## config.mk

```make
export PLATFORM = ihp-sg13g2
export DESIGN_NAME = imem_debug_arbiter
export DESIGN_NICKNAME = d
export VERILOG_FILES = /design/src/rtl/imem_debug_arbiter.sv
export SDC_FILE = /design/constraint.sdc
export NUM_CORES = 1
export LEC_CHECK = 0
export BUFFER_PORTS_ARGS = -buffer_cell sg13g2_buf_2
export CORE_AREA = 17 17 162 165
export DETAILED_ROUTE_END_ITERATION = 7
export DIE_AREA = 0 0 179 182
export PLACE_DENSITY = 0.76
export SLEW_MARGIN = 20
export SYNTH_ARGS = -nofsm -noshare
export SYNTH_HDL_FRONTEND = slang
export SYNTH_SLANG_ARGS = --single-unit
```

## constraint.sdc

```tcl
create_clock -name clk_i -period 2.7 [get_ports clk_i]
set_input_delay 0.405 -clock clk_i [delete_from_list [all_inputs] [get_ports clk_i]]
set_output_delay 0.405 -clock clk_i [all_outputs]
set_load 0.01 [all_outputs]
```

## src/rtl/imem_debug_arbiter.sv

```systemverilog
// imem_debug_arbiter
//   Shares the single address/write port of the word-addressed instruction
//   memory between the core fetch path and the external debug module. Debug
//   reads and writes are serialised through a req/ack handshake. The core is
//   stalled only for the one cycle in which the debugger owns the memory.
//
// Ports
//   clk_i         rising-edge clock
//   rst_i         synchronous, active-high reset
//   core_pc_i     core fetch byte address
//   core_instr_o  instruction to the core (combinational from memory)
//   core_stall_o  core must hold its pc and ignore core_instr_o
//   dbg_req_i     debug request, held until dbg_ack_o
//   dbg_we_i      1 = write, 0 = read (sampled with dbg_req_i)
//   dbg_addr_i    debug byte address (sampled with dbg_req_i)
//   dbg_wdata_i   debug write data (sampled with dbg_req_i)
//   dbg_ack_o     one-cycle completion pulse
//   dbg_rdata_o   read data (write data echo on writes), held until next ack
//   dbg_err_o     valid with dbg_ack_o: misaligned or out-of-range request
//   mem_addr_o    word address to memory
//   mem_we_o      memory write strobe, commits on the closing rising edge
//   mem_wdata_o   memory write data
//   mem_rdata_i   asynchronous memory read data for mem_addr_o
module imem_debug_arbiter #(
    parameter int unsigned DEPTH = 1000,
    parameter int unsigned AW    = 30
) (
    input  logic          clk_i,
    input  logic          rst_i,
    input  logic [31:0]   core_pc_i,
    output logic [31:0]   core_instr_o,
    output logic          core_stall_o,
    input  logic          dbg_req_i,
    input  logic          dbg_we_i,
    input  logic [31:0]   dbg_addr_i,
    input  logic [31:0]   dbg_wdata_i,
    output logic          dbg_ack_o,
    output logic [31:0]   dbg_rdata_o,
    output logic          dbg_err_o,
    output logic [AW-1:0] mem_addr_o,
    output logic          mem_we_o,
    output logic [31:0]   mem_wdata_o,
    input  logic [31:0]   mem_rdata_i
);

    typedef enum logic [1:0] {
        StIdle,
        StAccess,
        StAck,
        StRelease
    } state_e;

    state_e        state_q;

    // Captured debug transaction
    logic          we_q;
    logic [AW-1:0] addr_q;
    logic [31:0]   wdata_q;
    logic          err_q;

    // Registered outputs
    logic          stall_q;
    logic          mem_we_q;
    logic          ack_q;
    logic          dbg_err_q;
    logic [31:0]   rdata_q;

    logic          req_err;
    logic          core_oor;
    logic [AW-1:0] core_word;
    logic          unused_pc;

    assign req_err   = (dbg_addr_i[1:0] != 2'b00) || ({2'b00, dbg_addr_i[31:2]} >= DEPTH);
    assign core_oor  = {2'b00, core_pc_i[31:2]} >= DEPTH;
    assign core_word = core_pc_i[AW+1:2];
    assign unused_pc = ^core_pc_i[1:0];

    // stall_q and mem_we_q are set on the IDLE->ACCESS edge so they are high
    // exactly during the ACCESS cycle of a non-error transaction.
    always_ff @(posedge clk_i) begin
        if (rst_i) begin
            state_q   <= StIdle;
            we_q      <= 1'b0;
            addr_q    <= '0;
            wdata_q   <= 32'h0;
            err_q     <= 1'b0;
            stall_q   <= 1'b0;
            mem_we_q  <= 1'b0;
            ack_q     <= 1'b0;
            dbg_err_q <= 1'b0;
            rdata_q   <= 32'h0;
        end else begin
            stall_q   <= 1'b0;
            mem_we_q  <= 1'b0;
            ack_q     <= 1'b0;
            dbg_err_q <= 1'b0;
            unique case (state_q)
                StIdle: begin
                    if (dbg_req_i) begin
                        we_q     <= dbg_we_i;
                        addr_q   <= dbg_addr_i[AW+1:2];
                        wdata_q  <= dbg_wdata_i;
                        err_q    <= req_err;
                        stall_q  <= ~req_err;
                        mem_we_q <= dbg_we_i & ~req_err;
                        state_q  <= StAccess;
                    end
                end
                StAccess: begin
                    if (err_q) begin
                        rdata_q <= 32'h0;
                    end else if (we_q) begin
                        rdata_q <= wdata_q;
                    end else begin
                        rdata_q <= mem_rdata_i;
                    end
                    ack_q     <= 1'b1;
                    dbg_err_q <= err_q;
                    state_q   <= StAck;
                end
                StAck: begin
                    state_q <= StRelease;
                end
                StRelease: begin
                    // Wait for the request to drop so the core always gets
                    // at least two owned cycles between debug accesses.
                    if (!dbg_req_i) begin
                        state_q <= StIdle;
                    end
                end
                default: begin
                    state_q <= StIdle;
                end
            endcase
        end
    end

    always_comb begin
        mem_addr_o   = '0;
        core_instr_o = 32'h0;
        if (stall_q) begin
            mem_addr_o = addr_q;
        end else if (!core_oor) begin
            mem_addr_o   = core_word;
            core_instr_o = mem_rdata_i;
        end
    end

    // Gate with reset so a write caught by reset in ACCESS never commits.
    assign mem_we_o     = mem_we_q & ~rst_i;
    assign mem_wdata_o  = wdata_q;
    assign core_stall_o = stall_q;
    assign dbg_ack_o    = ack_q;
    assign dbg_err_o    = dbg_err_q;
    assign dbg_rdata_o  = rdata_q;

endmodule

```

Word level (Yosys, flattened, before mapping)
Index checks and enable logic that the tools add are counted.
W data, S select, Z words.
{"block": "word_totals", "register_bits": 102, "out_inout_bits": 130, "wordCells": 41}
{"block": "op_classes", "n_lt_le_gt_ge": 2, "eq_ne": 5, "mux": 10, "n_bitwise": 7, "reduce_logical": 7}
{"cell": "$mux W32", "count": 4}
{"cell": "$ge A30 B10 Y1 const B", "count": 2}
{"cell": "$mux W30", "count": 2}
{"cell": "$pmux W2 S4", "count": 1}
{"cell": "$not A1 Y1", "count": 5}
{"cell": "$eq A2 B2 Y1 const B", "count": 2}
{"cell": "$mux W2", "count": 2}
{"cell": "$ne A2 B2 Y1 const B", "count": 2}
{"cell": "$reduce_and A2 Y1", "count": 2}
{"cell": "$reduce_or A3 Y1", "count": 1}
{"cell": "$and A1 B1 Y1", "count": 2}
{"cell": "$eq A2 B1 Y1 const B", "count": 1}
{"cell": "$logic_not A2 Y1", "count": 1}
{"cell": "$reduce_bool A2 Y1", "count": 1}
{"cell": "$reduce_or A2 Y1", "count": 1}
{"cell": "$logic_or A1 B1 Y1", "count": 1}
{"cell": "$mux W1", "count": 1}

Depth between registers and ports, before layout
Gate-level depths: netlist of the first run.
{"block": "depth", "ltp_word": 4, "mapped_depth": 7, "ltp_nobuf": 4}

Least setup slack after synthesis of the first run
OpenSTA, ideal clock, no wires.
{"block": "synth_timing", "path_type": "in2out", "from": "in core_pc_i[24]", "to": "out mem_addr_o[2]", "arrival_ns": 1.095, "required_ns": 2.295, "slack_ns": 1.200, "path_stages": 6, "path_buffers": 2, "cell_sequence": "nor4_1 > nand4_1 > nor3_2 > buf_8 > buf_16 > a21o_1"}
{"block": "synth_via", "elab_chain_cells": 3}
{"item": "from (decl)", "line": "30", "source": "input logic [31:0] core_pc_i,"}
{"item": "$ge A30 B10 Y1", "line": "74", "source": "assign core_oor = {2'b00, core_pc_i[31:2]} >= DEPTH;"}
{"item": "$mux W30", "line": "143", "source": "end else if (!core_oor) begin"}
{"item": "$mux W30", "line": "141", "source": "if (stall_q) begin"}
{"item": "to (decl)", "line": "40", "source": "output logic [AW-1:0] mem_addr_o,"}
Every way passes these cells.

Worst setup path after layout of the first run
{"block": "layout_timing", "from": "in core_pc_i[24]", "to": "out core_instr_o[3]"}
{"block": "layout_via", "elab_chain_cells": 3}
{"item": "$ge A30 B10 Y1", "line": "74"}
{"item": "$mux W32", "line": "143"}
{"item": "$mux W32", "line": "141"}
{"item": "to (decl)", "line": "31", "source": "output logic [31:0] core_instr_o,"}
Every way passes these cells.

==> impl_summary.log, run 1 <==
INFO  metric yosys.area.top_type_share = 0.5390
INFO  metric post_route_cells_drive_above_1_share = 0.2954
INFO  metric track_usage = 0.09681
INFO  metric post_synth_instance_area = 0.009272 mm^2
INFO  metric antenna_found_initial = 0
INFO  metric route.metal3.wl = 10140 um
INFO  metric critPathCaptureType = output pin
INFO  metric run_status = complete, but fails checks
INFO  metric critical_path.startpoint_type = primary input
INFO  metric synth.most_common_cell = nand2_1
INFO  metric cts_hold_buf = 0
INFO  metric core_region_area = 0.02075 mm^2
INFO  metric timing.hold.worst_path_depth = 3
INFO  metric final.fill_count = around 1100
INFO  metric route.antenna.remaining_nets = 0
INFO  metric gp_congestion = between 0.5 and 0.6
INFO  metric final-hold-violation-count = 0
INFO  metric fmax = 0.5194 GHz
INFO  metric power.leakage = 550.7 nW
INFO  metric ys_dominant_reg_cell = dfrbpq_1
INFO  metric wl_metal2 = ~13000 um
INFO  metric worst-setup-path-type = primary input to output pin
INFO  metric failing_checks = fanout limit
INFO  metric detail_route.vias_per_cell = just over 5
INFO  metric timing.final.crit_share = 0.7130
INFO  metric io_buffers = 259
INFO  metric postPlaceCellArea = roughly 0.012 mm^2
INFO  metric number_of_h_tree_branching_levels = 4
INFO  metric synth_warnings = 1
INFO  metric post-route-cell-area = approximately 0.013 mm^2
INFO  metric r2r_slack = between 1000 and 1500 ps
INFO  metric timing.final.crit_period = approximately 1900 ps
INFO  metric root_buffer = buf_8
INFO  metric sequential_cell_area_fraction_in_the_yosys_report = 0.5390
INFO  metric via_count = ~4800
INFO  metric cell_types_occupying_the_most_area_after_synthesis = dfrbpq_1 54%, nand2_1 9.9%, a21oi_1 6.5%
INFO  metric r2r_start = state_q[0]
INFO  metric first_global_vias = between 5000 and 6000
INFO  metric cts.path.max_buffers = 2
INFO  metric detailedRoute.firstIterationViolations = roughly 180
INFO  metric path_max_fanout = 8
INFO  metric pwr-share-comb = 0.090
INFO  metric drt-wirelength-per-cell = approximately 25 um
INFO  metric finalNetCount = approximately 1100
INFO  metric yosys-top-cells-count = 127 x nand2_1, 102 x dfrbpq_1, 66 x a21oi_1
INFO  metric power.density = about 300 mW/mm^2
INFO  metric dieWidth = 179 um
INFO  metric seq_power_share = 0.564
INFO  metric layoutNonFillerInstCount = between 900 and 1000
INFO  metric grt_overflow_total = 0
INFO  metric syn_avg_cell_area = between 15 and 20 um^2
INFO  metric initial_core_util = 0.4468
INFO  metric finalSetupTns = 0 ps
INFO  metric ctsResizeCount = 0
INFO  metric power.share.switching = 0.1752
INFO  metric grt_pass1_wl = between 30000 and 40000 um
INFO  metric die_height = approximately 180 um
INFO  metric flow.area_growth_from_synthesis = 40.94%
INFO  metric post-place-cells = 921
INFO  metric holdCritStartpoint = dbg_we_i
INFO  metric max_fanout_violation_count = 1
INFO  metric clock_skew = around 6.6 ps
INFO  metric worst_ep_required_time = around 2300 ps
INFO  metric rsz_0062_raised_after_global_routing = false
INFO  metric max_cap_viol_count = 0
INFO  metric max-vdd-ir-drop = a little under 0.006 V
INFO  metric tritoncts = done
INFO  metric clock_sinks = roughly 100
INFO  metric min_delay_worst_endpoint = mem_we_q
INFO  metric grt_max_degree = 17
INFO  metric post_syn_instances = between 500 and 600
INFO  metric power.switching = slightly below 0.7 mW
INFO  metric timing_worst_slew_pin_value = 285.9 ps
INFO  metric die-area = between 0.03 and 0.04 mm^2
INFO  metric ports_placed_on_the_boundary = 262
INFO  metric clkTransAtPathRegs = ~30 ps
INFO  metric drc = 0
INFO  metric drt_pre_antenna_iters = 4
INFO  metric ys_ff_latch = between 100 and 150
INFO  metric timing.slew.headroom = 0.8860
INFO  metric cts-buffers-inserted = 17
INFO  metric insertedDiodeCount = 0
INFO  metric placementRows = 38
INFO  metric tap_cells = 0
INFO  metric synth_largest_area_cell = dfrbpq_1
INFO  metric clock_latency_reported_for_the_late_side_of_the_worst_skew_pair = just under 300 ps
INFO  metric route.metal4.wl = 527 um
INFO  metric routed_wl = 23930 um
INFO  metric worstPathArrival = between 1500 and 2000 ps
INFO  metric internal_power = 3.217 mW
INFO  metric synthDistinctLibCells = 27
INFO  metric clock_power_share = 0.346
INFO  metric hold_class = primary input to register
INFO  metric worst_r2r_path_depth = 7
INFO  metric crit-reg2reg-capture = mem_wdata_o[25]
INFO  metric place_hpwl = 20030 um
INFO  metric maxSlewViolCount = 0
INFO  metric final-setup-viol-count = 0
INFO  metric post_cts_repair_timing_setup_buffer_count = 0
final cells by class:
class / instances / area (um^2) / area share
Clock buffer: 17 / 749.3 / 0.05735
Clock inverter: 10 / 54.43 / 0.004166
Timing Repair Buffer: 318 / 2780 / 0.2127
Tie cell: 102 / 740.3 / 0.05665
Multi-Input combinational cell: 396 / 3730 / 0.2855
Sequential cell: 102 / 4997 / 0.3824
Inverter: 3 / 16.33 / 0.001250
per-layer routing:
| metal | vias up | share of wire | GRT usage |
|---|---|---|---|
| Metal5 | - | 0 | 0 |
| Metal4 | 0 | 0.022 | 0.002154 |
| Metal1 | 2607 | - | - |
| Metal2 | 2117 | 0.55 | 0.2459 |
| Metal3 | 69 | 0.42 | 0.1487 |
through the flow:
step	power, mW	setup slack, ps	util	hold WS [ps]
after floorplan	2.400	1200	-	276.1
after global placement	2.558	763.2	0.5909	285.2
after detailed placement	2.569	756.6	0.5909	290.1
after CTS	3.936	754.5	0.6297	248.6
after global routing	4.037	661.8	0.6297	260.5
final	3.901	774.8	0.6297	277.5
registers in the layout, summed over array words and instances (netlist names):
| name | flops |
|---|---|
| dbg_rdata_o | 32 |
| mem_wdata_o | 32 |
| addr_q | 30 |
| state_q | 2 |
| core_stall_o | 1 |
| dbg_ack_o | 1 |
| dbg_err_o | 1 |
| err_q | 1 |
| mem_we_q | 1 |
| we_q | 1 |
logic make-up (layout without fill, tap and decap cells):
group / count (synthesis) / after routing / synth area share
buffers and inverters: 49 / 348 / 0.05793
other: 1 / 102 / 0.0007829
DFF: 102 / 102 / 0.5390
and+or+nand+nor: 253 / 253 / 0.2210
AOI/OAI and AO/OA: 111 / 111 / 0.1187
muxes: 32 / 32 / 0.06263
cells in the final DEF (no fill, tap or decap), types with 2 or more instances in the layout:
master	count
and2_1	64
nor4_1	7
nand2_1	127
a21oi_1	66
buf_2	260
buf_16	16
o21ai_1	3
dfrbpq_1	102
a21o_1	10
nand2b_1	2
nand4_1	4
tiehi	102
nor2_1	38
inv_1	13
mux2_1	32
or2_1	2
nor3_1	3
buf_1	58
a22oi_1	32
how the worst max path moves through the flow:
stage             startpoint  cells past startpoint  slack, ps         endpoint
6_report       core_pc_i[24]                      9        770  core_instr_o[3]
5_1_grt        core_pc_i[19]                      9        660  core_instr_o[3]
4_1_cts        core_pc_i[24]                      9        750  core_instr_o[3]
3_5_place_dp   core_pc_i[24]                      9        760  core_instr_o[3]
3_3_place_gp   core_pc_i[24]                      9        760  core_instr_o[3]
2_1_floorplan  core_pc_i[24]                      6       1200    mem_addr_o[2]
worst max-delay path: stages:
cell     delay [ps]
buf_2            60
nor4_1          150
nand4_1         150
nor3_2          100
buf_2           170
buf_1           130
buf_1           150
and2_1          120
buf_2            80
power by group through the flow:
stage          clock [mW]  combinational (mW)  sequential, mW
6_report             1.35               0.351            2.20
5_1_grt              1.44               0.391            2.21
4_1_cts              1.38               0.351            2.20
3_5_place_dp            0               0.350            2.22
3_3_place_gp            0               0.343            2.22
2_1_floorplan           0               0.182            2.22
Power figures use the tool's default switching activity.
==> run 2: changes to the inputs <==
--- a/config.mk
+++ b/config.mk
@@ -6,10 +6,10 @@
 export NUM_CORES = 1
 export LEC_CHECK = 0
 export BUFFER_PORTS_ARGS = -buffer_cell sg13g2_buf_2
-export CORE_AREA = 17 17 162 165
+export CORE_AREA = 17 17 164 167
 export DETAILED_ROUTE_END_ITERATION = 7
-export DIE_AREA = 0 0 179 182
-export PLACE_DENSITY = 0.76
+export DIE_AREA = 0 0 181 184
+export PLACE_DENSITY = 0.77
 export SLEW_MARGIN = 20
 export SYNTH_ARGS = -nofsm -noshare
 export SYNTH_HDL_FRONTEND = slang
==> constraint.sdc (replaced) <==
create_clock -name clk_i -period 1.6 [get_ports clk_i]
set_input_delay 0.24 -clock clk_i [delete_from_list [all_inputs] [get_ports clk_i]]
set_output_delay 0.24 -clock clk_i [all_outputs]
set_load 0.01 [all_outputs]
==> impl_summary.log, run 2 (synthesis results as in run 1) <==
INFO  metric seq_power_share = 0.563
INFO  metric run_status = complete, but fails checks
INFO  metric place_hpwl = between 15000 and 20000 um
INFO  metric ports_placed_on_the_boundary = 262
INFO  metric maxSlewViolCount = 0
INFO  metric final-hold-violation-count = 0
INFO  metric rsz_0062_raised_after_global_routing = true
INFO  metric power.total = 6.589 mW
INFO  metric max-vdd-ir-drop = 0.01095 V
INFO  metric fmax = approximately 0.64 GHz
INFO  metric grt_max_degree = 17
INFO  metric final_common_cell = buf_2
INFO  metric max_fanout_violation_count = 1
INFO  metric insertedDiodeCount = 0
INFO  metric hold_class = primary input to register
INFO  metric grt_pass1_wl = 35390 um
INFO  metric gp_congestion = around 0.58
INFO  metric initial_core_util = 0.4296
INFO  metric wl_metal2 = 13360 um
INFO  metric tap_cells = 0
INFO  metric cts.path.max_buffers = 2
INFO  metric worst_r2r_path_depth = 6
INFO  metric clock_power_share = 0.345
INFO  metric drt-wirelength-per-cell = ~25 um
INFO  metric path_max_fanout = 8
INFO  metric final-setup-viol-count = 0
INFO  metric post-route-util = 0.6160
INFO  metric r2r_start = state_q[1]
INFO  metric clock_latency_reported_for_the_late_side_of_the_worst_skew_pair = 300 ps
INFO  metric routed_wl = 23760 um
INFO  metric cts_hold_buf = 0
INFO  metric clkTransAtPathRegs = about 30 ps
INFO  metric dieWidth = 181 um
INFO  metric clock_sinks = 102
INFO  metric power.share.switching = 0.1746
INFO  metric placementRows = 39
INFO  metric dr.max_layer_used = Metal4
INFO  metric detailedRoute.firstIterationViolations = between 200 and 250
INFO  metric pwr-share-comb = 0.091
INFO  metric critical_path.startpoint_type = register
INFO  metric via_count = about 4800
INFO  metric core_region_area = ~0.022 mm^2
INFO  metric timing.final.crit_period = ~1600 ps
INFO  metric drc = 0
INFO  metric worstPathArrival = 1320 ps
INFO  metric cts-buffers-inserted = 17
INFO  metric timing.slew.headroom = 0.9003
INFO  metric route.metal4.wl = 605 um
INFO  metric worst_ep_required_time = between 1000 and 1500 ps
INFO  metric r2r_slack = about 420 ps
INFO  metric finalNetCount = ~1100
INFO  metric route.metal3.wl = between 9000 and 10000 um
INFO  metric max_cap_viol_count = 0
INFO  metric internal_power = 5.439 mW
INFO  metric io_buffers = ~260
INFO  metric setup.worst_path.end = core_instr_o[9]
INFO  metric power.switching = around 1.2 mW
INFO  metric number_of_h_tree_branching_levels = 4
INFO  metric track_usage = 0.09456
INFO  metric root_buffer = buf_8
INFO  metric worst-setup-path-type = register to output pin
INFO  metric critPathCaptureType = output pin
INFO  metric grt_overflow_total = 0
INFO  metric die-area = 0.03330 mm^2
INFO  metric die_height = about 180 um
INFO  metric route.antenna.remaining_nets = 0
INFO  metric power.leakage = between 600 and 700 nW
INFO  metric clock_skew = 10.38 ps
INFO  metric timing_worst_slew_pin_value = about 250 ps
INFO  metric timing.final.crit_share = 0.9754
INFO  metric antenna_found_initial = 0
INFO  metric first_global_vias = 4994
INFO  metric worst_setup_path_startpoint = core_stall_o
INFO  metric detail_route.vias_per_cell = 5.016
INFO  metric power.density = 495.7 mW/mm^2
INFO  metric tritoncts = done
INFO  metric flow.area_growth_from_synthesis = 43.39%
INFO  metric failing_checks = fanout limit
INFO  metric drt_pre_antenna_iters = 4
INFO  metric crit-reg2reg-capture = dbg_rdata_o[20]
INFO  metric most-common-layout-cells = 264 x buf_2, 127 x nand2_1, 102 x tiehi
INFO  metric post_route_cells_drive_above_1_share = 0.3019
[run 2: cell count changes in the layout (fill, tap and decap cells not counted), sizes merged]
cell / previous run / this run
buf: 335 / 351
[run 2: worst max-delay path: stages (launching register included)]
cell and delay (ps):
dfrbpq_2 190, nor4_2 90, nand4_1 150, nor3_2 180, buf_8 130, buf_4 110
and2_1 90, buf_2 80
[run 2: what timing repair did]
| action | CTS | global route |
|---|---|---|
| endpoints found under the setup margin | 21 | 31 |
| gates resized for setup | 3 | 10 |
| endpoints found under the hold margin | 0 | 0 |
| setup buffers | 0 | 3 |
| pin swaps | 0 | 15 |
[run 2: cell type report]
| cell class | instances | area [um^2] |
|---|---|---|
| Clock buffer | 17 | 749.3 |
| Clock inverter | 10 | 54.43 |
| Fill cell | 1148 | 8288 |
| Inverter | 3 | 16.33 |
| Multi-Input combinational cell | 396 | 3730 |
| Sequential cell | 102 | 4999 |
| Tie cell | 102 | 740.3 |
| Timing Repair Buffer | 334 | 3005 |
[run 2: how the worst min path moves through the flow]
stage               cells past startpoint  slack, ps             from              end
global route                            3         70  dbg_wdata_i[12]  mem_wdata_o[12]
global placement                        2        290       addr_q[24]       addr_q[24]
floorplan                               1        280            err_q        dbg_err_o
detailed placement                      2        290       addr_q[25]       addr_q[25]
finish                                  3        100         dbg_we_i         mem_we_q
CTS                                     3         90  dbg_wdata_i[15]  mem_wdata_o[15]
[run 2: through the flow]
| stage | worst slack, ps | setup TNS [ps] | std cells | hold WS [ps] | instance area [um^2] |
|---|---|---|---|---|---|
| after floorplan | 429.8 | 0 | 649 | 276.1 | 10000 |
| after global placement | 111.1 | 0 | 934 | 285.5 | 12390 |
| after detailed placement | 113.3 | 0 | 934 | 290.4 | 12390 |
| after CTS | -2.979 | -6.861 | 961 | 90.36 | 13200 |
| after global routing | -70.61 | -1434 | 964 | 74.14 | 13290 |
| final | 39.34 | 0 | 964 | 104.1 | 13290 |
[run 2: power by group through the flow]
stage | registers (mW) | logic, mW | clock network [mW]
after global placement | 3.74 | 0.588 | 0
after global routing | 3.72 | 0.667 | 2.42
final | 3.71 | 0.602 | 2.28
after detailed placement | 3.74 | 0.597 | 0
after floorplan | 3.74 | 0.307 | 0
after CTS | 3.71 | 0.601 | 2.32
[run 2: layer usage]
layer,vias up,track usage
Metal1,2636,-
Metal2,2144,0.2544
Metal3,55,0.1390
Metal4,0,0
Metal5,-,0
==> run 3: changes to the inputs <==
--- a/config.mk
+++ b/config.mk
@@ -10,6 +10,7 @@
 export DETAILED_ROUTE_END_ITERATION = 7
 export DIE_AREA = 0 0 181 184
 export PLACE_DENSITY = 0.77
+export SETUP_SLACK_MARGIN = 0.2
 export SLEW_MARGIN = 20
 export SYNTH_ARGS = -nofsm -noshare
 export SYNTH_HDL_FRONTEND = slang
==> impl_summary.log, run 3 (synthesis results as in run 1) <==
INFO  metric wl_metal2 = 13570 um
INFO  metric clock_sinks = around 100
INFO  metric gp_congestion = 0.5820
INFO  metric max_fanout_violation_count = 1
INFO  metric via_count = 4839
INFO  metric rsz_0062_raised_after_global_routing = true
INFO  metric place_hpwl = between 15000 and 20000 um
INFO  metric worst-setup-path-type = register to output pin
INFO  metric initial_core_util = 0.4296
INFO  metric pwr-share-comb = 0.091
INFO  metric power.leakage = about 600 nW
INFO  metric grt_pass1_wl = between 30000 and 40000 um
INFO  metric run_status = complete, but fails checks
INFO  metric io_buffers = 259
INFO  metric dr.max_layer_used = Metal4
INFO  metric internal_power = about 5.4 mW
INFO  metric hold_class = primary input to register
INFO  metric antenna_found_initial = 0
INFO  metric flow.area_growth_from_synthesis = 44.27%
INFO  metric finalNetCount = 1088
INFO  metric cts_hold_buf = 0
INFO  metric power.total = approximately 6.6 mW
INFO  metric seq_power_share = 0.563
INFO  metric die_height = ~180 um
INFO  metric power.share.switching = 0.1745
INFO  metric power.switching = 1.150 mW
INFO  metric post_route_cells_drive_above_1_share = 0.3050
INFO  metric grt_max_degree = 17
INFO  metric detailedRoute.firstIterationViolations = between 200 and 250
INFO  metric root_buffer = buf_8
INFO  metric dieWidth = 181 um
INFO  metric route.metal3.wl = slightly below 10000 um
INFO  metric final.fill_count = around 1100
INFO  metric layoutNonFillerInstCount = 964
INFO  metric worst_ep_required_time = roughly 1400 ps
INFO  metric final-hold-violation-count = 0
INFO  metric most-common-layout-cells = 263 x buf_2, 127 x nand2_1, 102 x tiehi
INFO  metric routed_wl = ~24000 um
INFO  metric power.density = between 400 and 500 mW/mm^2
INFO  metric grt_overflow_total = 0
INFO  metric path_max_fanout = 6
INFO  metric timing.final.crit_period = between 1500 and 2000 ps
INFO  metric tap_cells = 0
INFO  metric detail_route.vias_per_cell = 5.020
INFO  metric timing.final.crit_share = 0.9511
INFO  metric drt_pre_antenna_iters = 4
INFO  metric number_of_h_tree_branching_levels = 4
INFO  metric placementRows = 39
INFO  metric holdWs = ~100 ps
INFO  metric die-area = between 0.03 and 0.04 mm^2
INFO  metric first_global_vias = between 5000 and 6000
INFO  metric track_usage = 0.09510
INFO  metric cts-buffers-inserted = 17
INFO  metric final-setup-viol-count = 0
INFO  metric critPathCaptureType = output pin
INFO  metric clock_skew = about 10 ps
INFO  metric postPlaceCellArea = ~0.012 mm^2
INFO  metric post-route-util = 0.6198
INFO  metric fmax = 0.6571 GHz
INFO  metric clkTransAtPathRegs = ~30 ps
INFO  metric timing_worst_slew_pin_value = between 200 and 300 ps
INFO  metric ports_placed_on_the_boundary = roughly 260
INFO  metric max-vdd-ir-drop = between 0.01 and 0.015 V
INFO  metric final_common_cell = buf_2
INFO  metric failing_checks = fanout limit
INFO  metric route.antenna.remaining_nets = 0
INFO  metric placement.setup.worst_slack = approximately 110 ps
INFO  metric clock_power_share = 0.345
INFO  metric route.metal4.wl = 467 um
INFO  metric worstPathArrival = 1280 ps
INFO  metric clock_latency_reported_for_the_late_side_of_the_worst_skew_pair = ~300 ps
INFO  metric max_cap_viol_count = 0
INFO  metric maxSlewViolCount = 0
INFO  metric post-route-cell-area = 0.01338 mm^2
INFO  metric tritoncts = done
INFO  metric core_region_area = 0.02158 mm^2
INFO  metric finalSetupTns = 0 ps
INFO  metric cts.path.max_buffers = 2
INFO  metric drc = 0
INFO  metric timing.slew.headroom = 0.8993
INFO  metric insertedDiodeCount = 0
INFO  metric post-place-cells = slightly above 900
INFO  metric critical_path.startpoint_type = register
INFO  metric layout_setup_ws = between 70 and 80 ps
INFO  metric drt-wirelength-per-cell = between 20 and 25 um
[run 3: changes by cell type in the layout (fill, tap and decap cells not counted)]
| cell | change |
|---|---|
| buf_1 | -3 |
| buf_2 | -1 |
| buf_4 | -2 |
| buf_8 | +6 |
[run 3: power groups by stage]
stage | registers, mW | clock network (mW) | logic, mW
CTS | 3.71 | 2.32 | 0.601
finish | 3.71 | 2.28 | 0.602
global placement | 3.74 | 0 | 0.588
global route | 3.72 | 2.42 | 0.668
floorplan | 3.74 | 0 | 0.307
detailed placement | 3.74 | 0 | 0.597
[run 3: layout make-up]
| cell class | count | area [um^2] | share of cell area |
|---|---|---|---|
| multi-input cells | 396 | 3730 | 0.2789 |
| inverters | 3 | 16.33 | 0.001221 |
| tie cells | 102 | 740.3 | 0.05534 |
| clock buffers | 17 | 749.3 | 0.05602 |
| clock inverters | 10 | 54.43 | 0.004069 |
| flip-flops and latches | 102 | 4999 | 0.3737 |
| repair buffers | 334 | 3086 | 0.2307 |
[run 3: critical path: stages, from the launching register on]
cell and delay [ps]:
dfrbpq_2 190, nor4_2 90, nand4_1 140, nor3_2 160, buf_8 140, buf_8 80
a21o_1 100, buf_2 90
[run 3: repair_timing]
item                       4_1_cts  5_1_grt
setup endpoints to repair       56       56
pin swaps                       16       11
setup buffers                    3        0
gates resized for setup         18        3
[run 3: final timing paths]
kind / cells past startpoint / endpoint / from / slack [ps]
min reg2reg: 1 / dbg_err_o / err_q / 290
max: 7 / mem_addr_o[7] / core_stall_o / 80
max reg2reg: 6 / dbg_rdata_o[20] / state_q[1] / 420
min: 3 / mem_we_q / dbg_we_i / 100
[run 3: routing by layer]
layer | global-route usage | vias to the layer above
Metal1 | - | 2637
Metal2 | 0.2570 | 2159
Metal3 | 0.1389 | 43
Metal4 | 0 | 0
Metal5 | 0 | -
